[src/rtl/uart_regif.sv]
// Memory-interface register slave for the APB UART: config registers, TX/RX FIFO
// push/pop, sticky interrupt flags and a registered interrupt line.
module uart_regif #(
   parameter int ADDR_WIDTH = 32,
   parameter int DATA_WIDTH = 32
) (
   input  logic                    clk_i,
   input  logic                    rst_i,
   input  logic                    mreq_i,
   input  logic [ADDR_WIDTH-1:0]   maddr_i,
   input  logic                    mwe_i,
   input  logic [DATA_WIDTH-1:0]   mwdata_i,
   input  logic [DATA_WIDTH/8-1:0] mstrb_i,
   output logic                    mack_o,
   output logic [DATA_WIDTH-1:0]   mrdata_o,
   output logic                    mresp_o,
   output logic [4:0]              cfg_ctrl_o,
   output logic [31:0]             cfg_clkdiv_o,
   output logic                    tx_push_o,
   output logic [7:0]              tx_data_o,
   input  logic                    tx_full_i,
   input  logic                    tx_empty_i,
   output logic                    rx_pop_o,
   input  logic [7:0]              rx_data_i,
   input  logic                    rx_full_i,
   input  logic                    rx_empty_i,
   input  logic                    rx_ovf_i,
   input  logic                    rx_perr_i,
   output logic                    irq_o
);

   if (DATA_WIDTH != 32) begin : g_width_check
      $error("uart_regif: DATA_WIDTH must be 32");
   end

   localparam logic [2:0] IDX_CTRL     = 3'd0;
   localparam logic [2:0] IDX_CLKDIV   = 3'd1;
   localparam logic [2:0] IDX_STATUS   = 3'd2;
   localparam logic [2:0] IDX_TX       = 3'd3;
   localparam logic [2:0] IDX_RX       = 3'd4;
   localparam logic [2:0] IDX_INT_STAT = 3'd5;
   localparam logic [2:0] IDX_INT_EN   = 3'd6;

   logic [4:0]  ctrl_q, ctrl_d;
   logic [31:0] clkdiv_q, clkdiv_d;
   logic [1:0]  int_stat_q, int_stat_d;
   logic [1:0]  int_en_q, int_en_d;
   logic [1:0]  int_clr;
   logic        irq_q;
   logic        mack_q, resp_q, resp_d;
   logic [31:0] rdata_q, rdata_d;
   logic [2:0]  idx;
   logic        aligned, wr_hit;

   // Only the low five address bits decode; the rest are deliberately ignored.
   logic unused_addr;
   assign unused_addr = ^maddr_i;

   assign idx     = maddr_i[4:2];
   assign aligned = (maddr_i[1:0] == 2'b00);
   assign wr_hit  = mreq_i & mwe_i & aligned;

   assign tx_push_o = wr_hit & (idx == IDX_TX) & mstrb_i[0] & ~tx_full_i;
   assign tx_data_o = mwdata_i[7:0];
   assign rx_pop_o  = mreq_i & ~mwe_i & aligned & (idx == IDX_RX) & ~rx_empty_i;

   always_comb begin
      ctrl_d   = ctrl_q;
      clkdiv_d = clkdiv_q;
      int_en_d = int_en_q;
      int_clr  = 2'b00;
      if (wr_hit && idx == IDX_CTRL && mstrb_i[0]) begin
         ctrl_d = mwdata_i[4:0];
      end
      if (wr_hit && idx == IDX_CLKDIV) begin
         for (int b = 0; b < 4; b++) begin
            if (mstrb_i[b]) begin
               clkdiv_d[8*b +: 8] = mwdata_i[8*b +: 8];
            end
         end
      end
      if (wr_hit && idx == IDX_INT_EN && mstrb_i[0]) begin
         int_en_d = mwdata_i[1:0];
      end
      if (wr_hit && idx == IDX_INT_STAT && mstrb_i[0]) begin
         int_clr = mwdata_i[1:0];
      end
      // Set is applied after clear so a coincident event keeps its flag.
      int_stat_d = (int_stat_q & ~int_clr) | {rx_perr_i, rx_ovf_i};
   end

   always_comb begin
      rdata_d = 32'h0;
      resp_d  = 1'b0;
      if (!aligned) begin
         resp_d = 1'b1;
      end else begin
         case (idx)
            IDX_CTRL: begin
               if (!mwe_i) rdata_d = {27'h0, ctrl_q};
            end
            IDX_CLKDIV: begin
               if (!mwe_i) rdata_d = clkdiv_q;
            end
            IDX_STATUS: begin
               if (mwe_i) resp_d = 1'b1;
               else rdata_d = {28'h0, rx_empty_i, rx_full_i, tx_empty_i, tx_full_i};
            end
            IDX_TX: begin
               if (mwe_i) resp_d = mstrb_i[0] & tx_full_i;
               else resp_d = 1'b1;
            end
            IDX_RX: begin
               if (mwe_i || rx_empty_i) resp_d = 1'b1;
               else rdata_d = {24'h0, rx_data_i};
            end
            IDX_INT_STAT: begin
               if (!mwe_i) rdata_d = {30'h0, int_stat_q};
            end
            IDX_INT_EN: begin
               if (!mwe_i) rdata_d = {30'h0, int_en_q};
            end
            default: resp_d = 1'b1;
         endcase
      end
   end

   always_ff @(posedge clk_i) begin
      if (rst_i) begin
         ctrl_q     <= '0;
         clkdiv_q   <= '0;
         int_stat_q <= '0;
         int_en_q   <= '0;
         irq_q      <= 1'b0;
         mack_q     <= 1'b0;
         rdata_q    <= '0;
         resp_q     <= 1'b0;
      end else begin
         ctrl_q     <= ctrl_d;
         clkdiv_q   <= clkdiv_d;
         int_stat_q <= int_stat_d;
         int_en_q   <= int_en_d;
         irq_q      <= |(int_stat_d & int_en_d);
         mack_q     <= mreq_i;
         rdata_q    <= mreq_i ? rdata_d : 32'h0;
         resp_q     <= mreq_i & resp_d;
      end
   end

   assign mack_o       = mack_q;
   assign mrdata_o     = rdata_q;
   assign mresp_o      = resp_q;
   assign cfg_ctrl_o   = ctrl_q;
   assign cfg_clkdiv_o = clkdiv_q;
   assign irq_o        = irq_q;

endmodule

[config.mk]
export PLATFORM = asap7
export DESIGN_NAME = uart_regif
export DESIGN_NICKNAME = d
export VERILOG_FILES = /design/src/rtl/uart_regif.sv
export SDC_FILE = /design/constraint.sdc
export NUM_CORES = 1
export LEC_CHECK = 0
export BUFFER_PORTS_ARGS = -buffer_cell BUFx2_ASAP7_75t_R
export CORE_ASPECT_RATIO = 1.25
export CORE_UTILIZATION = 40
export CORNER = TC
export CTS_BUF_LIST = BUFx4_ASAP7_75t_R BUFx8_ASAP7_75t_R
export CTS_CLUSTER_DIAMETER = 50
export DETAILED_ROUTE_END_ITERATION = 12
export PLACE_DENSITY = 0.7
export SETUP_SLACK_MARGIN = 40.0
export SLEW_MARGIN = 10
export SYNTH_ARGS = -nofsm -noshare
export SYNTH_HDL_FRONTEND = slang
export SYNTH_SLANG_ARGS = --single-unit
export TNS_END_PERCENT = 10
[constraint.sdc]
# times in ps, capacitances in fF
create_clock -name clk_i -period 540 [get_ports clk_i]
set_input_delay 54 -clock clk_i [delete_from_list [all_inputs] [get_ports clk_i]]
set_output_delay 54 -clock clk_i [all_outputs]
set_load 10 [all_outputs]
==> Word-level counts from Yosys, hierarchy flattened <==
Cells that the tools add are included.
{ "word_totals": {"out_inout_bits": 82, "elab_cells": 68, "ram_bits": 0, "latch_bits": 0, "ff_bits": 76, "romBits": 0, "input_bits": 86, "memories": 0} }
{ "classes": {"magnitude_cmp": 0, "n_reduce_logical": 17, "shifts": 0, "n_mul": 0, "mux": 14, "div_mod_pow": 0, "bitwise": 20, "eq_ne": 6, "n_addsub": 0} }
{ "op_table": {"columns": ["cell", "count"], "rows": [
  ["32-bit case mux with 6 select lines", 1],
  ["32-bit two-way mux", 1],
  ["1-bit AND", 11],
  ["3-bit equality test, second input constant", 3],
  ["2-bit two-way mux", 4],
  ["8-bit two-way mux", 1],
  ["2-bit AND reduction", 4],
  ["1-bit logical AND", 7],
  ["3-bit by 2-bit equality test with 1-bit output, second input constant", 2],
  ["5-bit two-way mux", 1],
  ["1-bit inverter", 5],
  ["2-bit AND", 2],
  ["1-bit two-way mux", 4],
  ["4-bit two-way mux", 1],
  ["1-bit case mux with 4 select lines", 1],
  ["4-bit OR reduction", 1],
  ["3-bit by 1-bit equality test with 1-bit output, second input constant", 1],
  ["3-bit logical NOT", 1],
  ["3-bit OR reduction", 1],
  ["2-bit logical NOT", 1],
  ["2-bit inverter", 1],
  ["2-bit bitwise OR", 1],
  ["2-bit OR reduction", 1],
  ["1-bit logical OR", 1]
]} }

==> Depth between registers and ports, before layout <==
Gate-level depths: netlist of the first run.
{ "logic_depth": {"ltp_word": 10, "ltp_mapped": 9, "mapped_depth_nobuf": 5} }

==> Worst setup path after synthesis of the first run <==
No wires, ideal clock.
{ "synth_timing": {"path_kind": "input-to-output", "start": "input maddr_i[4]", "end": "output rx_pop_o", "required_ps": 486.0, "setup_slack_ps": 206.7, "stages": 6, "n_path_buf": 1, "arrival_time_ps": 279.3, "cell_sequence": "BUFx2 > INVx1 > OR4x1 > OR4x1 > OR2x2 > INVx1"} }
{ "synth_between": {"elab_chain_cells": 3} }
{ "synth_rtl": {"columns": ["element", "line", "source"], "rows": [
  ["start: declaration", "10", "input logic [ADDR_WIDTH-1:0] maddr_i,"],
  ["3-bit equality test", "65", "assign rx_pop_o = mreq_i & ~mwe_i & aligned & (idx == IDX_RX) & ~rx_empty_i;"],
  ["1-bit AND (2 in a row)", "65", null],
  ["end: declaration", "23", "output logic rx_pop_o,"]
]} }
No other way between the ends.

==> Worst setup path in the final report of the first run <==
Ends and elaborated chain as after synthesis.

==> metrics.txt, run 1 <==
setup violation total in the final timing report 0; Mean Syn Cell Area roughly 0.13 um^2; Critical Path Source Type input port; remaining antenna violation count after routing 0; Max Transition Viols Final 0; Placer Congestion approximately 0.56; r2r endpoint mrdata_o[1]$_SDFF_PP0_; outcome complete, no violations; Placement Cell Area approximately 57 um^2; CP Data Arrival Time between 300 and 400 ps; Post-Syn Nets 456; die area about 170 um^2; # diodes 0; CTS Hold Buffers Added 0; design area between 50 and 60 um^2; CTS buffer count 9; most common cell after layout, fill and taps aside BUFx2; Final Hold Fails 0; layout cell share with drive strength beyond 1 between 40% and 50%; drt drc 0; Worst-Margin Slew 238.7 ps; Logic pwr share 8.9%; Mapped Area approximately 47 um^2; vias in the first global route 3451; nets slightly below 600; leakage around 0.058 uW; TritonCTS clock tree done; number of vias per cell about 6; clock buffer depth 2; core area ~110 um^2; total iterations of the first detailed-routing run 4; crit end category output pin; synth warn 1; Sequential Power Share between 50% and 60%; reg2reg setup slack approximately 380 ps; # rows 44; Pwr Density 5126 mW/mm^2; first-pass GRT wire length 1569 um; worst skew pair latency around 63 ps; Die W roughly 12 um; Filler Cell Count about 660; Final TNS setup 0 ps; synth unique cells 28; WS Path Type in2out; Root Driver BUFx4; sequential element share of the synthesized area 46.77%; unrepaired setup endpoints after global routing no; synthesis-stage register bit count between 70 and 80; maxcap violations 0; crit path max fanout 11; wire per inst about 1.7 um; grt total ovfl 0; worst reg2reg path depth 4; most frequent cells in the layout 140 x BUFx2, 93 x INVx1, 76 x DFFHQNx1; CTS clk-pin slew, worst paths ~24 ps; worst r2r src int_en_q[1]$_SDFF_PP0_; Clk pwr share a little over a third; via count around 3.4k; Int Pwr approximately 230 uW; I/O pin total about 170; Psw approximately 74 uW; Hold Crit Start rx_data_i[6]; area added between synthesis and finish 24.62%; Max VDD drop 2.074 mV; relative slew slack 25.40%; Final min period around 360 ps; pin count of the biggest net entering global routing 43; CTS Sinks 76; I/O Buffers 140; Hold Crit Depth 2; Post-Syn Instances 370; hpwl dp slightly below 800 um; Routed WL 984 um; H-tree levels 3; clock skew around 4.3 ps; Sw Share 24.42%; postcts setup bufs 0; post_cts resized 0; number of DRC markers in iteration 0 54; period utilization 66.69%; GRT Resource Usage Total about 7.5%; Die Height approximately 14 um; worst setup path start maddr_i[4]; starting density of the core 41.26%; FMAX about 2.8 GHz; Hold Path Sink mrdata_o[6]$_SDFF_PP0_; Required @ worst endpoint 486 ps; Min-Delay Path Class in2reg
[worst max-delay path, cell delays in order]
cell   delay, ps
BUFx2         29
INVx1         38
OR4x1         60
OR4x1         48
OR2x2         26
INVx1         10
BUFx2         38
[cell families (layout without fill, tap and decap cells)]
kind of cell           count (synthesis)  in the layout  share of synthesized area [%]
and+or+nand+nor                      103            103                          22.03
AOI/OAI and AO/OA                     68             68                          16.49
buffers and inverters                123            250                          14.71
DFF                                   76             76                          46.77
[final cells by class]
cell class / count / area [um^2] / area share, %
timing repair buffer: 140 / 10.21 / 17.28
tap: 88 / 2.566 / 4.346
sequential: 76 / 22.16 / 37.53
multi-input combinational: 171 / 18.25 / 30.91
clock inverter: 3 / 0.2479 / 0.4198
inverter: 94 / 4.141 / 7.012
clock buffer: 13 / 1.473 / 2.494
[layer usage]
metal	routed length [um]	part of all wire (%)	GRT usage (%)
M2	347	35	14.50
M3	443	45	14.28
M4	123	13	4.014
M5	70	7.1	4.030
M6	0	0	0
M7	0	0	0
[power by group through the flow]
stage | Clock (uW) | Combinational (uW) | Sequential (uW)
finish | 109 | 26.9 | 167
global route | 116 | 28.1 | 167
CTS | 111 | 26.9 | 167
detailed placement | 0 | 26.8 | 174
global placement | 0 | 26.7 | 174
floorplan | 0 | 17.5 | 174
[sequential cells by signal (all words and copies together) (netlist names)]
register	cells
mack_o	1
mresp_o	1
cfg_ctrl_o	5
int_en_q	2
mrdata_o	32
irq_o	1
int_stat_q	2
cfg_clkdiv_o	32
[worst max-delay path by stage]
stage | endpoint | slack, ps | cells after the start
final | rx_pop_o | 180 | 7
after global routing | rx_pop_o | 172 | 7
after CTS | rx_pop_o | 183 | 7
after detailed placement | mrdata_o[5]$_SDFF_PP0_ | 174 | 6
after global placement | mrdata_o[7]$_SDFF_PP0_ | 176 | 6
after floorplan | rx_pop_o | 207 | 6
[per-stage QoR]
stage / hold slack, ps / total power (uW) / cells / util (%) / setup slack (ps)
finish: 8.361 / 302.7 / 585 / 51.42 / 179.9
global route: 3.566 / 311.2 / 585 / 51.42 / 172.1
CTS: 6.946 / 304.7 / 585 / 51.42 / 183.4
detailed placement: 72.03 / 201.1 / 569 / 49.92 / 174.1
global placement: 71.52 / 201.0 / 569 / 49.92 / 175.6
floorplan: 60.62 / 191.7 / 370 / - / 206.7
[Yosys cell counts]
cell type,n,area [um^2]
OA211x2,38,4.432
BUFx3,8,0.6998
NOR2x1,4,0.3499
BUFx12f,2,0.5249
OR3x1,11,0.9623
AO21x1,14,1.225
OR4x1,5,0.5103
AND3x1,6,0.5249
NAND2x1,38,3.324
BUFx6f,3,0.4374
NOR2x2,1,0.1458
AND2x2,9,0.7873
OA21x2,2,0.2041
AND5x1,1,0.1166
OAI22x1,1,0.1458
AOI21x1,2,0.2333
AO22x1,2,0.2624
AND2x4,21,3.062
AO22x2,3,0.4374
BUFx2,16,1.166
INVx1,93,4.068
AO32x1,1,0.1166
OA222x2,3,0.5249
INVx3,1,0.07290
AND4x1,3,0.3062
DFFHQNx1,76,22.16
OAI21x1,2,0.2333
OR2x2,4,0.3499
Power figures use the tool's default switching activity.
==> run 2: changes to the inputs <==
clock period = 360 ps   (was 540 ps; I/O delays follow)
==> run 2 against run 1 <==
Net effect:
- non-clock buffer count up 31
- highest routed layer unchanged
- critical path depth is the same
- wire length increased by 2.5%
- critical endpoint unchanged
==> metrics.txt, run 2 (same netlist as run 1, synthesis figures left out) <==
layout cell share with drive strength beyond 1 between 50 and 60%; placed cell count ~580; WS Path Type in2out; routed wl M4 about 120 um; remaining antenna violation count after routing 0; critical path's slowest cell OR4x1; Critical Path Source Type input port; crit path max fanout 11; vias in the first global route around 3.4k; starting density of the core between 40% and 50%; Final Hold Fails 0; most frequent cells in the layout 164 x BUFx2, 93 x INVx1, 76 x DFFHQNx1; Root Driver BUFx4; cell breakdown of the critical path BUFx2 > INVx1 > OR4x1 > OR4x1 > OR2x2 > INVx1 > BUFx2; maxcap violations 0; CTS buffer count 9; die area ~170 um^2; clock skew 3.636 ps; Pwr Density ~7300 mW/mm^2; Finished Layout Cells 615; number of DRC markers in iteration 0 59; via count 3492; crit end category output pin; TritonCTS clock tree done; Max Transition Viols Final 0; number of vias per cell 5.678; total iterations of the first detailed-routing run 3; worst skew pair latency around 63 ps; outcome complete, no violations; I/O Buffers 140; GRT Resource Usage Total under 10%; I/O pin total around 170; max incr delay on CP around 54 ps; Min-Delay Path Class in2reg; relative slew slack ~58%; reg2reg setup slack 206 ps; Final TNS setup 0 ps; Worst-Margin Slew roughly 130 ps; Routed WL just over 1000 um; nets 609; area added between synthesis and finish 29.32%; core area about 110 um^2; hpwl dp 796.9 um; fin util a little over half; wire per inst 1.641 um; setup violation total in the final timing report 0; most common cell after layout, fill and taps aside BUFx2; CTS Sinks 76; Required @ worst endpoint approximately 320 ps; Die W 11.73 um; grt total ovfl 0; FMAX between 3 and 4 GHz; M3 wire length between 400 and 500 um; pin count of the biggest net entering global routing 29; Max VDD drop approximately 2.0 mV; Buf/Inv on CP 4; Placer Congestion ~0.56; leakage 0.06119 uW; CP Data Arrival Time 259 ps; # diodes 0; CTS clk-pin slew, worst paths approximately 22 ps; H-tree levels 3; Largest delay share family, worst path simple AND/OR/NAND/NOR gates; unrepaired setup endpoints after global routing no; Die Height around 14 um; first-pass GRT wire length between 1500 and 2000 um; final hold slack between 3 and 4 ps; period utilization 81.93%; drt drc 0; wl on M2 367 um; # rows 44; clock buffer depth 2; postcts setup bufs 0; Final min period around 290 ps
[run 2: cell count changes in the layout (fill, tap and decap cells not counted)]
cell	change
BUFx4	+1
INVx2	+1
BUFx6f	+1
BUFx8	-1
BUFx3	+6
INVx3	-1
INVx5	-1
BUFx2	+24
[run 2: path summary, 6_finish.rpt]
kind | from | endpoint | depth (start not counted)
worst max-delay path | maddr_i[4] | rx_pop_o | 7
worst max register to register | cfg_clkdiv_o[2]$_SDFFE_PP0P_ | mrdata_o[2]$_SDFF_PP0_ | 4
worst min-delay path | mwdata_i[16] | cfg_clkdiv_o[16]$_SDFFE_PP0P_ | 2
worst min register to register | cfg_clkdiv_o[12]$_SDFFE_PP0P_ | mrdata_o[12]$_SDFF_PP0_ | 2
[run 2: per-stage QoR]
| step | setup slack [ps] | cell area (um^2) | power, uW |
|---|---|---|---|
| 6_report | 65.06 | 61.28 | 447.4 |
| 4_1_cts | 64.99 | 59.97 | 446.4 |
| 2_1_floorplan | 62.72 | 47.39 | 287.5 |
| 5_1_grt | 56.31 | 61.28 | 460.0 |
| 3_5_place_dp | 64.66 | 58.00 | 302.5 |
| 3_3_place_gp | 66.17 | 58.00 | 302.3 |
[run 2: cell type report]
cell class / instances / area [um^2]
fillers: 618 / 53.55
flip-flops and latches: 76 / 22.16
multi-input cells: 171 / 18.25
repair buffers: 171 / 12.63
inverters: 94 / 4.141
well taps: 88 / 2.566
clock buffers: 13 / 1.400
clock inverters: 2 / 0.1312
[run 2: repair_timing]
item | 4_1_cts | 5_1_grt
hold buffers | 6 | 18
resized for setup | 0 | 0
endpoints found under the hold margin | 6 | 18
[run 2: where the power goes]
group	leakage, uW	internal, uW	switching, uW
clock	0.00180	70.5	80.5
sequential	0.0167	250	0.883
combinational	0.0427	20.2	25.4
total	0.0612	341	107
[run 2: per-layer routing]
metal  share of wire, %  track usage, %  vias to the layer above
M1                    -               -                     1454
M2                   36           14.68                     1747
M3                   46           14.54                      218
M4                   12           3.892                       73
M5                  5.7           4.232                        0
M6                    0               0                        0
M7                    0               0                        -
==> run 3: changes to the inputs <==
clock period = 275 ps   (was 360 ps; I/O delays follow)
==> run 3 against run 2 <==
Net effect:
- clock skew down 0.45 ps
- final cell count up 5.4%
- global-route usage up 0.15 points
- design area up 4.8%
- total power up 31%
- non-clock buffer count up 34
- core utilization up 2.6 points
- via count up 2.6%
- sequential power up 31%
- worst hold slack worse by 0.35 ps
- critical path type unchanged
- largest power group unchanged
==> metrics.txt, run 3 (same netlist as run 1, synthesis figures left out) <==
CTS Sinks 76; Placement Cell Area 59.27 um^2; Max Transition Viols Final 0; outcome complete, no violations; WS Path Type in2out; most common cell after layout, fill and taps aside BUFx2; Placer Congestion 0.5459; TritonCTS clock tree done; FMAX 4.361 GHz; design area roughly 64 um^2; die area 166.2 um^2; CP most frequent cell BUFx2; Buf/Inv on CP 3; relative slew slack 76.64%; # diodes 0; CTS clk-pin slew, worst paths ~22 ps; Die W around 12 um; setup violation total in the final timing report 0; vias in the first global route around 3.6k; Critical Path Source Type input port; wire per inst around 1.6 um; number of vias per cell approximately 5.5; drt drc 0; period utilization between 80% and 90%; critical path's slowest cell AND5x1; Routed WL around 1000 um; remaining antenna violation count after routing 0; I/O pin total 168; # rows 44; Min-Delay Path Class in2reg; pin count of the biggest net entering global routing 23; via count between 3k and 4k; first-pass GRT wire length 1621 um; Die Height 14.17 um; worst skew pair latency ~62 ps; leakage approximately 0.066 uW; layout cell share with drive strength beyond 1 between 50% and 60%; maxcap violations 0; area added between synthesis and finish 35.51%; Final Hold Fails 0; I/O Buffers 140; crit path max fanout 7; Pwr Density roughly 9100 mW/mm^2; Final min period about 230 ps; clock buffer depth 2; H-tree levels 3; crit end category output pin; final hold slack about 3.2 ps; Max VDD drop around 3.2 mV; cell breakdown of the critical path BUFx2 > BUFx2 > AND5x1 > AND4x1 > BUFx2; fin util a little under three fifths; core area ~110 um^2; grt total ovfl 0; Largest delay share family, worst path simple AND/OR/NAND/NOR gates; Worst-Margin Slew 74.76 ps; CTS buffer count 9; clock skew approximately 3.2 ps; number of DRC markers in iteration 0 around 70; Final TNS setup 0 ps; nets approximately 640; max incr delay on CP just over 60 ps; CP Data Arrival Time a little over 200 ps; most frequent cells in the layout 184 x BUFx2, 91 x INVx1, 76 x DFFHQNx1; M3 wire length ~500 um; Required @ worst endpoint approximately 250 ps; starting density of the core 41.26%; GRT Resource Usage Total about 7.7%; Root Driver BUFx4; total iterations of the first detailed-routing run 4; wl on M2 roughly 350 um; routed wl M4 roughly 120 um; unrepaired setup endpoints after global routing no; hpwl dp 818.8 um
run 3: cell count changes in the layout (fill, tap and decap cells not counted), sizes merged:
cell,before,now
BUF,184,217
run 3: what timing repair did:
action / in CTS / in global routing
endpoints found under the setup margin: 1 / 1
endpoints found under the hold margin: 44 / 4
hold buffers: 44 / 2
setup buffers: 0 / 1
gates resized for setup: 3 / 0
pin swaps: 0 / 1
run 3: metal layers:
layer | up-vias | part of all wire [%] | track usage, %
M7 | - | 0 | 0
M6 | 0 | 0 | 0
M5 | 0 | 6.2 | 4.106
M4 | 79 | 11 | 3.843
M3 | 219 | 48 | 15.45
M2 | 1764 | 34 | 14.52
M1 | 1521 | - | -
run 3: report_power, final:
group / leakage [uW] / switching [uW] / total (uW) / internal (uW)
Combinational: 0.0473 / 35.0 / 67.2 / 32.2
Clock: 0.00171 / 105 / 192 / 86.4
Sequential: 0.0167 / 1.16 / 328 / 327
Total: 0.0657 / 141 / 587 / 446
run 3: area by class of cell:
| class | count | area [um^2] |
|---|---|---|
| fillers | 610 | 50.62 |
| flip-flops and latches | 76 | 22.16 |
| repair buffers | 205 | 15.57 |
| multi-input cells | 171 | 18.25 |
| clock buffers | 12 | 1.298 |
| inverters | 94 | 4.214 |
| well taps | 88 | 2.566 |
| clock inverters | 2 | 0.1458 |
run 3: metrics by stage:
| stage | worst slack (ps) | power [uW] | cells |
|---|---|---|---|
| floorplan | 32.90 | 377.1 | 370 |
| global placement | 10.50 | 397.7 | 587 |
| detailed placement | 9.244 | 398.1 | 587 |
| CTS | 40.10 | 590.7 | 645 |
| global route | 40.82 | 603.4 | 648 |
| finish | 45.68 | 587.0 | 648 |
run 3: worst paths after layout:
kind | start | to | slack (ps) | depth (start not counted)
max reg2reg | int_en_q[0]$_SDFF_PP0_ | irq_o$_SDFF_PP0_ | 123 | 4
min reg2reg | cfg_clkdiv_o[10]$_SDFFE_PP0P_ | mrdata_o[10]$_SDFF_PP0_ | 69 | 2
min | rx_data_i[1] | mrdata_o[1]$_SDFF_PP0_ | 3 | 4
max | mreq_i | tx_push_o | 46 | 5
run 3: tightest hold or removal path, delay by kind of cell:
family / cells / cell delay, ps
compound gates: 2 / 31
buf+inv: 2 / 21
